File: src/rtl/ld_unit_seq.sv
// Sequential load unit: merges an immediate byte into a lane of the A/B base operand,
// or reads a word from data memory over a req/ack handshake with a bounded wait.
module ld_unit_seq #(
    parameter int DATA_W  = 16,
    parameter int ADDR_W  = 8,
    parameter int TIMEOUT = 15
) (
    input  logic              clk,
    input  logic              rst,
    input  logic              start,
    input  logic [15:0]       ins,
    input  logic [DATA_W-1:0] a_in,
    input  logic [DATA_W-1:0] b_in,
    output logic [ADDR_W-1:0] mem_addr,
    output logic              mem_req,
    input  logic              mem_ack,
    input  logic [DATA_W-1:0] mem_rdata,
    output logic [DATA_W-1:0] out,
    output logic              busy,
    output logic              done,
    output logic              err
);

    localparam int NLANES = DATA_W / 8;

    typedef enum logic [1:0] {
        IDLE = 2'd0,
        REQ  = 2'd1,
        FIN  = 2'd2
    } state_t;

    state_t state_reg;
    state_t state_next;

    logic [DATA_W-1:0] out_reg;
    logic [ADDR_W-1:0] mem_addr_reg;
    logic              mem_req_reg;
    logic              err_reg;
    logic [7:0]        to_cnt_reg;

    // Instruction fields, only meaningful on the cycle start is accepted
    logic              sel_b;
    logic              is_imm;
    logic              indexed;
    logic [1:0]        lane;
    logic [7:0]        imm;
    logic [DATA_W-1:0] base;
    logic              lane_ok;
    logic [DATA_W-1:0] merged;
    logic [ADDR_W-1:0] addr_imm;
    logic [ADDR_W-1:0] addr_base;
    logic [ADDR_W-1:0] addr_calc;
    logic              accept;
    logic              ack_seen;
    logic              timeout_hit;

    assign sel_b   = ins[11];
    assign is_imm  = ins[10];
    assign indexed = ins[9];
    assign lane    = ins[9:8];
    assign imm     = ins[7:0];
    assign base    = sel_b ? b_in : a_in;

    // lane is only two bits wide, so compare at 32 bits to cover NLANES up to 8
    assign lane_ok = ({30'd0, lane} < 32'(NLANES));

    generate
        for (genvar gi = 0; gi < NLANES; gi++) begin : g_lane
            assign merged[8*gi +: 8] = ({30'd0, lane} == 32'(gi)) ? imm : base[8*gi +: 8];
        end
    endgenerate

    assign addr_imm  = ADDR_W'(imm);
    assign addr_base = ADDR_W'(base);
    assign addr_calc = indexed ? (addr_imm + addr_base) : addr_imm;

    assign accept      = (state_reg == IDLE) && start;
    assign ack_seen    = mem_req_reg && mem_ack;
    assign timeout_hit = (to_cnt_reg == 8'(TIMEOUT - 1));

    always_ff @(posedge clk) begin
        if (rst) begin
            state_reg <= IDLE;
        end else begin
            state_reg <= state_next;
        end
    end

    always_comb begin
        state_next = state_reg;
        case (state_reg)
            IDLE: begin
                if (start) begin
                    state_next = is_imm ? FIN : REQ;
                end
            end
            REQ: begin
                if (ack_seen || timeout_hit) begin
                    state_next = FIN;
                end
            end
            FIN:     state_next = IDLE;
            default: state_next = IDLE;
        endcase
    end

    // err is a one-cycle pulse that lines up with FIN, so it is cleared by default
    always_ff @(posedge clk) begin
        if (rst) begin
            out_reg      <= '0;
            mem_addr_reg <= '0;
            mem_req_reg  <= 1'b0;
            err_reg      <= 1'b0;
            to_cnt_reg   <= '0;
        end else begin
            err_reg <= 1'b0;
            if (accept) begin
                if (is_imm) begin
                    if (lane_ok) begin
                        out_reg <= merged;
                    end else begin
                        err_reg <= 1'b1;
                    end
                end else begin
                    mem_req_reg  <= 1'b1;
                    mem_addr_reg <= addr_calc;
                    to_cnt_reg   <= '0;
                end
            end else if (state_reg == REQ) begin
                if (ack_seen) begin
                    out_reg     <= mem_rdata;
                    mem_req_reg <= 1'b0;
                end else if (timeout_hit) begin
                    mem_req_reg <= 1'b0;
                    err_reg     <= 1'b1;
                end else begin
                    to_cnt_reg <= to_cnt_reg + 8'd1;
                end
            end
        end
    end

    assign out      = out_reg;
    assign mem_addr = mem_addr_reg;
    assign mem_req  = mem_req_reg;
    assign err      = err_reg;
    assign done     = (state_reg == FIN);
    assign busy     = (state_reg != IDLE);

endmodule

File: config.mk
export PLATFORM = ihp-sg13g2
export DESIGN_NAME = ld_unit_seq
export DESIGN_NICKNAME = d
export VERILOG_FILES = /design/src/rtl/ld_unit_seq.sv
export SDC_FILE = /design/constraint.sdc
export NUM_CORES = 1
export LEC_CHECK = 0
export ABC_AREA = 0
export BUFFER_PORTS_ARGS = -buffer_cell sg13g2_buf_2
export CORE_ASPECT_RATIO = 1.1
export CORE_UTILIZATION = 40
export DETAILED_ROUTE_END_ITERATION = 8
export PLACE_DENSITY = 0.77
export SYNTH_ARGS = -nofsm -noshare
export SYNTH_HDL_FRONTEND = slang
export SYNTH_SLANG_ARGS = --single-unit
File: constraint.sdc
create_clock -name clk -period 1.55 [get_ports clk]
set_clock_uncertainty 0.1 [all_clocks]
set_input_delay 0.0775 -clock clk [delete_from_list [all_inputs] [get_ports clk]]
set_output_delay 0.0775 -clock clk [all_outputs]
set_load 0.1 [all_outputs]
After elaboration in Yosys (flattened, before gate mapping)
Cells that the tools add are included.
Cells by class
  eq/ne operators: 11
  add/sub/neg operators: 2
  bitwise gates (word level): 1
  order comparisons: 1
  reductions and logical operators: 14
  muxes and demuxes: 29
Operators by type and width (count)
  2-to-1 mux 16 bit: 6
  2-to-1 mux 8 bit: 8
  inequality test 2 bit (second input constant): 7
  2-to-1 mux 1 bit: 11
  adder 8 x 1 -> 8 bit (second input constant): 1
  adder 8 bit: 1
  == test 8 x 4 -> 1 bit (second input constant): 1
  AND reduction 4 bit: 2
  2-to-1 mux 2 bit: 3
  nonzero test 2 bit: 3
  == test 2 x 1 -> 1 bit (second input constant): 2
  logical NOT 2 bit: 2
  one-hot mux 2 bit (2 select lines): 1
  AND reduction 2 bit: 2
  AND reduction 3 bit: 1
  nonzero test 3 bit: 1
  == test 2 bit (second input constant): 1
  logical AND 1 bit: 2
  less-than comparator 2 bit (second input constant): 1
  logical OR 1 bit: 1
  NOT 1 bit: 1
Word-level totals
  output and inout port bits: 28
  logic and storage cells: 64
  register bits: 36

Longest topological paths before layout
Gate-level depths: netlist of run 1.
  word-level depth: 5
  depth in mapped cells: 10
  mapped depth without buffers: 8

Worst setup path before layout of run 1
OpenSTA, ideal clock, no wires.
  path kind: register to register
  start: register mem_req_reg (netlist: mem_req)
  end: register to_cnt_reg[7]
  slack: 55 ps
  arrival: 1271 ps
  stages on the path, launching flop included: 9
  path buffers: 0
  setup time: 124 ps
  path through: dfrbpq_1 -> nand2_1 -> nand2_1 -> o21ai_1 -> and3_1 -> and4_1 -> nand3_1 -> xor2_1 -> nor2_1
On the way
  cells in the longest elaborated chain, start to end: 3
Ends and longest elaborated chain
  from (decl): line 37  | logic mem_req_reg;
  from (signal assigned): line 112  | mem_req_reg <= 1'b0;
  from (signal assigned): line 125  | mem_req_reg <= 1'b1;
  from (signal assigned): line 132  | mem_req_reg <= 1'b0;
  logical AND 1 bit: line 78  | assign ack_seen = mem_req_reg && mem_ack;
  inequality test 2 bit (no source line)
  AND reduction 4 bit (no source line)
  to (signal assigned): line 137  | to_cnt_reg <= to_cnt_reg + 8'd1;
  to (decl): line 39  | logic [7:0] to_cnt_reg;
No other way between the ends.
A chain may end at the register's enable or synchronous reset.

Worst setup path after layout of run 1
  start: register state_reg[0]
  end: register to_cnt_reg[7]
On the way
  cells in the longest elaborated chain, start to end: 4
  elaborated cells between the ends (all ways): 9
Ends and longest elaborated chain
  from (decl): line 32  | state_t state_reg;
  from (signal assigned): line 85  | state_reg <= state_next;
  logical NOT 2 bit: line 77  | assign accept = (state_reg == IDLE) && start;
  logical AND 1 bit: line 77
  inequality test 2 bit (no source line) / nonzero test 2 bit (equally long branches)
  AND reduction 4 bit (no source line)
Several ways; a longest one is shown, not always the timed one.

==> results of run 1 <==
report_power, final:
| part | switching (W) | internal [W] |
|---|---|---|
| combinational | 0.000378 | 0.000198 |
| sequential | 0.0000188 | 0.00132 |
| clock | 0.000225 | 0.000220 |
worst max-delay path by stage:
stage | startpoint | to | cells past startpoint
3_3_place_gp | ins[11] | mem_addr[7]$_SDFFE_PP0P_ | 10
5_1_grt | state_reg[0]$_SDFFE_PP0P_ | to_cnt_reg[7]$_SDFFE_PP0P_ | 8
4_1_cts | state_reg[0]$_SDFFE_PP0P_ | to_cnt_reg[7]$_SDFFE_PP0P_ | 8
3_5_place_dp | ins[11] | mem_addr[7]$_SDFFE_PP0P_ | 10
2_1_floorplan | mem_req$_SDFFE_PP0P_ | to_cnt_reg[7]$_SDFFE_PP0P_ | 8
6_report | state_reg[0]$_SDFFE_PP0P_ | to_cnt_reg[7]$_SDFFE_PP0P_ | 8
placed cells by master (no fill, tap or decap), drive strengths merged, types with 2 or more instances in the layout:
| cell | instances |
|---|---|
| a21oi | 32 |
| a21o | 2 |
| dfrbpq | 36 |
| nand3 | 7 |
| nand2b | 6 |
| nor2b | 13 |
| xor2 | 9 |
| a22oi | 4 |
| dlygate4sd3 | 5 |
| nand3b | 2 |
| xnor2 | 8 |
| and2 | 7 |
| nor3 | 18 |
| nor2 | 62 |
| o21ai | 30 |
| inv | 9 |
| nor4 | 2 |
| a221oi | 10 |
| nand2 | 36 |
| buf | 133 |
| mux2 | 7 |
| or3 | 3 |
| tiehi | 36 |
| or2 | 4 |
what timing repair did:
action / 4_1_cts / 5_1_grt
setup endpoints to repair: 0 / 1
hold buffers: 5 / 0
gates resized for setup: 0 / 1
endpoints found under the hold margin: 4 / 0
layout make-up:
cell class / count / share of cell area (%)
sequential: 36 / 30.0
timing repair buffer: 129 / 20.0
multi-input combinational: 266 / 42.5
clock buffer: 9 / 2.22
inverter: 5 / 0.463
tie: 36 / 4.44
clock inverter: 4 / 0.370
through the flow:
step           util [%]  cells  worst slack [ns]
2_1_floorplan         -    362            0.0553
3_3_place_gp       53.2    467            0.0687
3_5_place_dp       53.2    467            0.0170
4_1_cts            55.4    485             0.112
5_1_grt            55.4    485            0.0203
6_report           55.4    485             0.119
kinds of logic after synthesis:
family	synth area share, %
other	0.162
multiplexers	2.88
flip-flops	39.4
XOR/XNOR	5.52
AO/OA/AOI/OAI	17.4
buffers and inverters	4.54
AND/OR/NAND/NOR	30.1
Yosys cell counts:
library cell | n | share of area (%)
and2_1 | 7 | 1.4
nor4_1 | 2 | 0.49
nand2_1 | 36 | 5.8
mux2_1 | 6 | 2.4
buf_16 | 1 | 1.0
a221oi_1 | 10 | 3.2
and4_1 | 1 | 0.32
xor2_1 | 9 | 2.9
nor3_1 | 18 | 3.6
inv_1 | 5 | 0.61
buf_1 | 18 | 2.9
or2_1 | 4 | 0.81
xnor2_1 | 8 | 2.6
o21ai_1 | 30 | 6.1
a21o_1 | 2 | 0.57
a22oi_1 | 4 | 0.97
nand3b_1 | 2 | 0.57
nand4_1 | 1 | 0.24
or3_1 | 3 | 0.85
nand3_1 | 7 | 1.4
nor2_1 | 62 | 10
mux2_2 | 1 | 0.45
and3_1 | 1 | 0.28
nand2b_1 | 6 | 1.2
or4_1 | 1 | 0.32
a21oi_1 | 32 | 6.5
nor2b_1 | 13 | 2.6
dfrbpq_1 | 36 | 39
tiehi | 1 | 0.16
metal layers:
layer	wire length [um]	GRT usage [%]
Metal2	5920	19.6
Metal3	4540	11.7
Metal4	225	0.0910
Metal5	0	0
tightest hold or removal path, cell delays in order:
cell and delay (ns):
buf_2 0.09, xnor2_1 0.09, a21oi_1 0.05
==> run metrics, run 1 <==
worst max-slew margin expressed relative to the limit=89.7%; initial standard-cell utilization of the core=42.1%; GRT overflow=0; vias post-DR=2618; final period demand of the worst path=1.43 ns; final standard cell area without fillers=5880 sq um; relative area change from synthesis to final layout=31.4%; number of flip-flops in the largest register=16; placeable core area=10600 sq um; kind of cell adding the most delay to the critical path=simple AND/OR/NAND/NOR gates; Die H=146 um; number of antenna violations at the first check in global routing=0; total routed wirelength=10700 um; Max Fclk=699 MHz; classification of the worst-slack hold path=in2reg; post-synthesis instance area=4470 sq um; Crit Path Max Fanout=4; Final GP Congestion=0.564; number of buffer and inverter instances along the worst setup path=0; total power divided by cell area=401 nW/um^2; total die area=19800 sq um; master cell of the clock root buffer=buf_4; Die W=136 um; reg-to-reg endpoint=to_cnt_reg[7]$_SDFFE_PP0P_; maximum clock insertion buffer count=2; 1st-iter DRT viols=174; ports placed on the boundary=96; Vias per Instance=5.40; final worst hold slack=0.0158 ns; number of max-cap violations=0; CTS clock-pin slew for the worst setup and hold paths=0.04 ns; critical register-to-register path startpoint=state_reg[0]$_SDFFE_PP0P_; total of buffers placed on input and output ports=91; depth of the CTS H-tree=3; number of nets in the final layout=551; post-detailed-placement cell area=5650 sq um; library cells used by synthesis=29; average routed wire per standard cell=22.0 um; Worst Hold Launch=ins[4]; max-fanout violation count=0; WP data required=1.55 ns; Worst Setup Start Kind=flip-flop; internal reg-to-reg setup slack=0.12 ns; TritonCTS Buffers=9; arrival time at the worst endpoint=1.43 ns; Hold Vio Cnt, Final=0; remaining routing DRC violations=0; GRT Overall Usage=7.67%; sum of internal, switching and leakage power=0.00236 W; setup repair after global routing missed its margin=no; count of fill cells added during filler insertion=663; sequential cell area fraction in the yosys report=39.4%; wire length of the first global-routing pass=17000 um; clock tree from TritonCTS=built; well-tap cell count=0; Worst Setup End Kind=flip-flop; sum of net half-perimeters after detailed placement=9010 um; transition at the pin with the smallest max-transition slack=0.259 ns; Hold Crit Depth=3; outcome=finished, final reports clean; post-CTS repair timing setup buffer count=0; number of pins with negative max-slew slack in the final report=0; total inserted antenna cells=0; Post-Synthesis Cells=327; TritonCTS Sinks=36; count of nets left with antenna violations after detail routing=0; maximum vdd drop=5230 uV; type of the worst setup path=reg2reg; area taken by flip-flops and latches=1760 sq um; final setup vio count=0; largest net degree at the start of global routing=9; Hold Path Sink=mem_addr[4]$_SDFFE_PP0P_; delay contributed by the slowest stage of the critical path=0.22 ns; total leakage power=314 nW; path depth of the worst reg2reg path=8; count of yosys warnings during synthesis=1; number of global-route vias before repair=2733; Post-Synthesis Mean Instance Area=13.7 sq um; total negative setup slack=0 ns; cell chain of the critical path=nor2b_1 > nand2_1 > o21ai_1 > and3_2 > and4_1 > nand3_1 > xor2_1 > nor2_1; total area of multi-input combinational cells=2500 sq um; Tcrit/Tclk final=92.3%; total iterations of the first detailed-routing run=4; number of cell rows=28; synthesized flop and latch total=36; clock latency reported for the late side of the worst-skew pair=0.23 ns; fraction of layout cells with a size suffix above 1=22.1%; Critical Path Slowest Stage Cell=and4_1
Power figures use the tool's default switching activity.
==> run 2: changes to the inputs <==
- CORE_MARGIN: not set -> 24
- RECOVER_POWER: not set -> 100
==> run metrics, run 2 (synthesis gave the netlist of run 1 again) <==
GRT overflow=0; number of max-cap violations=0; placeable core area=10700 sq um; cell chain of the critical path=dlygate4sd3_1 > buf_2 > nand3b_1 > o21ai_1 > and3_2 > and4_2 > nand3_1 > xor2_1 > nor2_1; arrival time at the worst endpoint=1.43 ns; Crit Path Max Fanout=4; Tcrit/Tclk final=92.2%; final instance count without filler cells=488; initial standard-cell utilization of the core=41.9%; combinational share of power=24.0%; net switching share of the total power=26.5%; depth of the CTS H-tree=3; well-tap cell count=0; relative area change from synthesis to final layout=30.2%; delay contributed by the slowest stage of the critical path=0.36 ns; number of global-route vias before repair=2661; wl on Metal2=6250 um; number of antenna violations at the first check in global routing=0; post-CTS repair timing setup buffer count=0; placed instance count=471; Vias per Instance=5.48; number of pins with negative max-slew slack in the final report=0; TritonCTS Buffers=9; Detail Route Metal3 WL=4870 um; fraction of power consumed by sequential logic=57.0%; average routed wire per standard cell=23.9 um; number of flip-flops in the largest register=16; total leakage power=320 nW; GRT Overall Usage=6.82%; Critical Path Slowest Stage Cell=dlygate4sd3_1; Max Fclk=699 MHz; wire length of the first global-routing pass=17700 um; 1st-iter DRT viols=214; transition at the pin with the smallest max-transition slack=0.449 ns; Metal4 WL=551 um; Worst Setup Start Kind=input port; count of nets left with antenna violations after detail routing=0; setup repair after global routing missed its margin=no; most used cells in the layout excluding fill and tap cells=buf_1, buf_2, nor2_1; final setup vio count=0; TritonCTS Sinks=36; total of buffers placed on input and output ports=91; total iterations of the first detailed-routing run=4; Hold Vio Cnt, Final=0; ports placed on the boundary=96; max-fanout violation count=0; clock tree from TritonCTS=built; Die H=159 um; final worst hold slack=0.0186 ns; fraction of layout cells with a size suffix above 1=15.6%; outcome=finished, final reports clean; total die area=23700 sq um; CTS clock-pin slew for the worst setup and hold paths=0.04 ns; final period demand of the worst path=1.43 ns; final standard cell area without fillers=5830 sq um; type of the worst setup path=in2reg; Die W=149 um; total inserted antenna cells=0; number of nets in the final layout=554; total routed wirelength=11700 um; post-detailed-placement cell area=5650 sq um; master cell of the clock root buffer=buf_4; total power divided by cell area=402 nW/um^2; maximum vdd drop=4170 uV; worst max-slew margin expressed relative to the limit=82.1%; sw power=0.000621 W; sum of net half-perimeters after detailed placement=9820 um; classification of the worst-slack hold path=in2reg; clock latency reported for the late side of the worst-skew pair=0.22 ns; sum of internal, switching and leakage power=0.00234 W; largest net degree at the start of global routing=9; fin util=54.6%; most common cell after layout, fill and taps aside=buf_1; vias post-DR=2676; maximum clock insertion buffer count=2; remaining routing DRC violations=0; cell internal power dissipation=0.00172 W; Worst Setup End Kind=flip-flop; WP data required=1.55 ns; Final GP Congestion=0.562; number of cell rows=28; clock share of power=18.9%
## run 2: cell count changes in the layout (fill, tap and decap cells not counted), sizes merged
cell | previous run | this run
buf | 133 | 137
dlygate4sd3 | 5 | 4
## run 2: final cells by class
class / count / area [sq um]
Clock buffer: 9 / 131
Clock inverter: 4 / 21.8
Fill cell: 664 / 4840
Inverter: 5 / 27.2
Multi-Input combinational cell: 266 / 2510
Sequential cell: 36 / 1760
Tie cell: 36 / 261
Timing Repair Buffer: 132 / 1110
## run 2: timing repair
item,CTS,global route
endpoints found under the setup margin,0,3
gates resized for setup,0,4
hold endpoints to repair,6,0
hold buffers,4,0
## run 2: stage by stage
step	setup TNS, ns	setup slack [ns]
floorplan	0	0.0553
global placement	0	0.0469
detailed placement	-0.00615	-0.00615
CTS	0	0.0475
global route	0	0.0106
finish	0	0.120
## run 2: power groups by stage
stage / Combinational (W) / Clock [W] / Sequential [W]
6_report: 0.000563 / 0.000443 / 0.00134
5_1_grt: 0.000616 / 0.000497 / 0.00134
4_1_cts: 0.000573 / 0.000461 / 0.00134
3_5_place_dp: 0.000564 / 0 / 0.00135
3_3_place_gp: 0.000556 / 0 / 0.00135
2_1_floorplan: 0.000253 / 0 / 0.00149
## run 2: worst paths after layout
path	to	slack, ns	start	cells after the start
setup / recovery	to_cnt_reg[7]$_SDFFE_PP0P_	0.12	ins[10]	9
hold / removal	out[7]$_SDFFE_PP0P_	0.02	mem_rdata[7]	5
setup reg to reg	to_cnt_reg[7]$_SDFFE_PP0P_	0.12	state_reg[0]$_SDFFE_PP0P_	8
hold reg to reg	mem_addr[3]$_SDFFE_PP0P_	0.21	mem_addr[3]$_SDFFE_PP0P_	2
## run 2: per-layer routing
layer	global-route usage (%)	up-vias	part of all wire (%)
Metal1	-	1437	-
Metal3	10.5	91	42
Metal5	0	-	0
Metal4	0.152	0	4.7
Metal2	17.3	1148	54
## run 2: worst max-delay path: cells and delay by family
kind	cells	cell delay [ns]
simple gates	5	0.71
buf+inv	2	0.45
xor+xnor	1	0.12
compound gates	1	0.06
==> run 3: changes to the inputs <==
- CORE_UTILIZATION: 40 -> 52
- PLACE_DENSITY: 0.77 -> 0.94
==> run metrics, run 3 (synthesis gave the netlist of run 1 again) <==
placeable core area=8350 sq um; ports placed on the boundary=96; total power divided by cell area=406 nW/um^2; initial standard-cell utilization of the core=53.6%; vias post-DR=2848; clock latency reported for the late side of the worst-skew pair=0.22 ns; most used cells in the layout excluding fill and tap cells=buf_2, nor2_1, buf_1; final setup vio count=0; final worst hold slack=0.0157 ns; total iterations of the first detailed-routing run=4; maximum clock insertion buffer count=2; wire length of the first global-routing pass=18100 um; number of flip-flops in the largest register=16; wl on Metal2=6270 um; largest net degree at the start of global routing=9; cell internal power dissipation=0.00171 W; worst max-slew margin expressed relative to the limit=82.0%; TritonCTS Buffers=9; number of antenna violations at the first check in global routing=0; net switching share of the total power=26.8%; remaining routing DRC violations=0; number of cell rows=25; GRT Overall Usage=8.19%; number of max-cap violations=0; Hold Vio Cnt, Final=0; sum of internal, switching and leakage power=0.00234 W; clock tree from TritonCTS=built; CTS clock-pin slew for the worst setup and hold paths=0.04 ns; max-fanout violation count=0; Max Fclk=684 MHz; 1st-iter DRT viols=301; master cell of the clock root buffer=buf_4; Die W=136 um; relative area change from synthesis to final layout=28.8%; sum of net half-perimeters after detailed placement=9820 um; Vias per Instance=5.91; total routed wirelength=11900 um; depth of the CTS H-tree=3; Metal4 WL=940 um; outcome=finished, final reports clean; combinational share of power=24.0%; Crit Path Max Fanout=4; total die area=19800 sq um; classification of the worst-slack hold path=in2reg; number of pins with negative max-slew slack in the final report=0; type of the worst setup path=reg2reg; GRT overflow=0; number of nets in the final layout=548; total of buffers placed on input and output ports=91; clock share of power=18.9%; Die H=145 um; cell chain of the critical path=nor2_2 > nand3b_1 > o21ai_1 > and3_1 > and4_1 > nand3_1 > xor2_1 > nor2_1; Detail Route Metal3 WL=4710 um; total leakage power=187 nW; TritonCTS Sinks=36; most common cell after layout, fill and taps aside=buf_2; transition at the pin with the smallest max-transition slack=0.451 ns; Critical Path Slowest Stage Cell=dfrbpq_1; sw power=0.000627 W; total negative setup slack=0 ns; fraction of layout cells with a size suffix above 1=15.8%; Final GP Congestion=0.590; Worst Setup End Kind=flip-flop; average routed wire per standard cell=24.7 um; arrival time at the worst endpoint=1.46 ns; fraction of power consumed by sequential logic=57.1%; maximum vdd drop=3040 uV; total inserted antenna cells=0; count of nets left with antenna violations after detail routing=0; worst slack after detailed placement=0.00221 ns; Worst Setup Start Kind=flip-flop; well-tap cell count=0; delay contributed by the slowest stage of the critical path=0.22 ns; number of global-route vias before repair=2718; final period demand of the worst path=1.46 ns; smallest setup slack after layout=0.0888 ns; Tcrit/Tclk final=94.3%; WP data required=1.54 ns
==> run 3: layout make-up <==
cell class                      instances  area, sq um
Fill cell                             451         2590
Multi-Input combinational cell        266         2510
Sequential cell                        36         1760
Timing Repair Buffer                  126         1050
Tie cell                               36          261
Clock buffer                            9          131
Inverter                                5         27.2
Clock inverter                          4         21.8
==> run 3: per-stage QoR <==
stage	utilization, %	instance area, sq um	std cells
4_1_cts	69.7	5810	481
5_1_grt	69.0	5760	482
3_5_place_dp	67.4	5630	466
6_report	69.0	5760	482
3_3_place_gp	67.4	5630	466
2_1_floorplan	-	4730	362
==> run 3: layer usage <==
| metal | share of wire (%) | track usage (%) |
|---|---|---|
| Metal2 | 53 | 22.6 |
| Metal3 | 40 | 11.3 |
| Metal4 | 7.9 | 0 |
| Metal5 | 0.084 | 0 |
==> run 3: power groups by stage <==
stage | Sequential [W] | Combinational [W] | Clock, W
after floorplan | 0.00149 | 0.000253 | 0
after global placement | 0.00135 | 0.000546 | 0
after detailed placement | 0.00135 | 0.000561 | 0
after CTS | 0.00134 | 0.000567 | 0.000457
after global routing | 0.00134 | 0.000608 | 0.000491
final | 0.00134 | 0.000563 | 0.000443
==> run 3: worst paths after layout <==
kind | startpoint | end | slack, ns | depth (start not counted)
min | ins[10] | state_reg[1]$_SDFFE_PP0P_ | 0.02 | 3
max reg2reg | state_reg[1]$_SDFFE_PP0P_ | to_cnt_reg[7]$_SDFFE_PP0P_ | 0.09 | 8
min reg2reg | mem_addr[0]$_SDFFE_PP0P_ | mem_addr[0]$_SDFFE_PP0P_ | 0.21 | 2
max | state_reg[1]$_SDFFE_PP0P_ | to_cnt_reg[7]$_SDFFE_PP0P_ | 0.09 | 8
==> run 3: repair_timing <==
action,4_1_cts,5_1_grt
hold buffers,2,0
setup buffers,0,1
resized for setup,0,2
endpoints found under the setup margin,0,11
endpoints found under the hold margin,6,0
==> run 3: critical path: cells and delay by family, from the launching register on <==
kind	cells	cell delay, ns
compound gates	1	0.07
simple gates	6	0.83
xor+xnor	1	0.12
flops	1	0.22
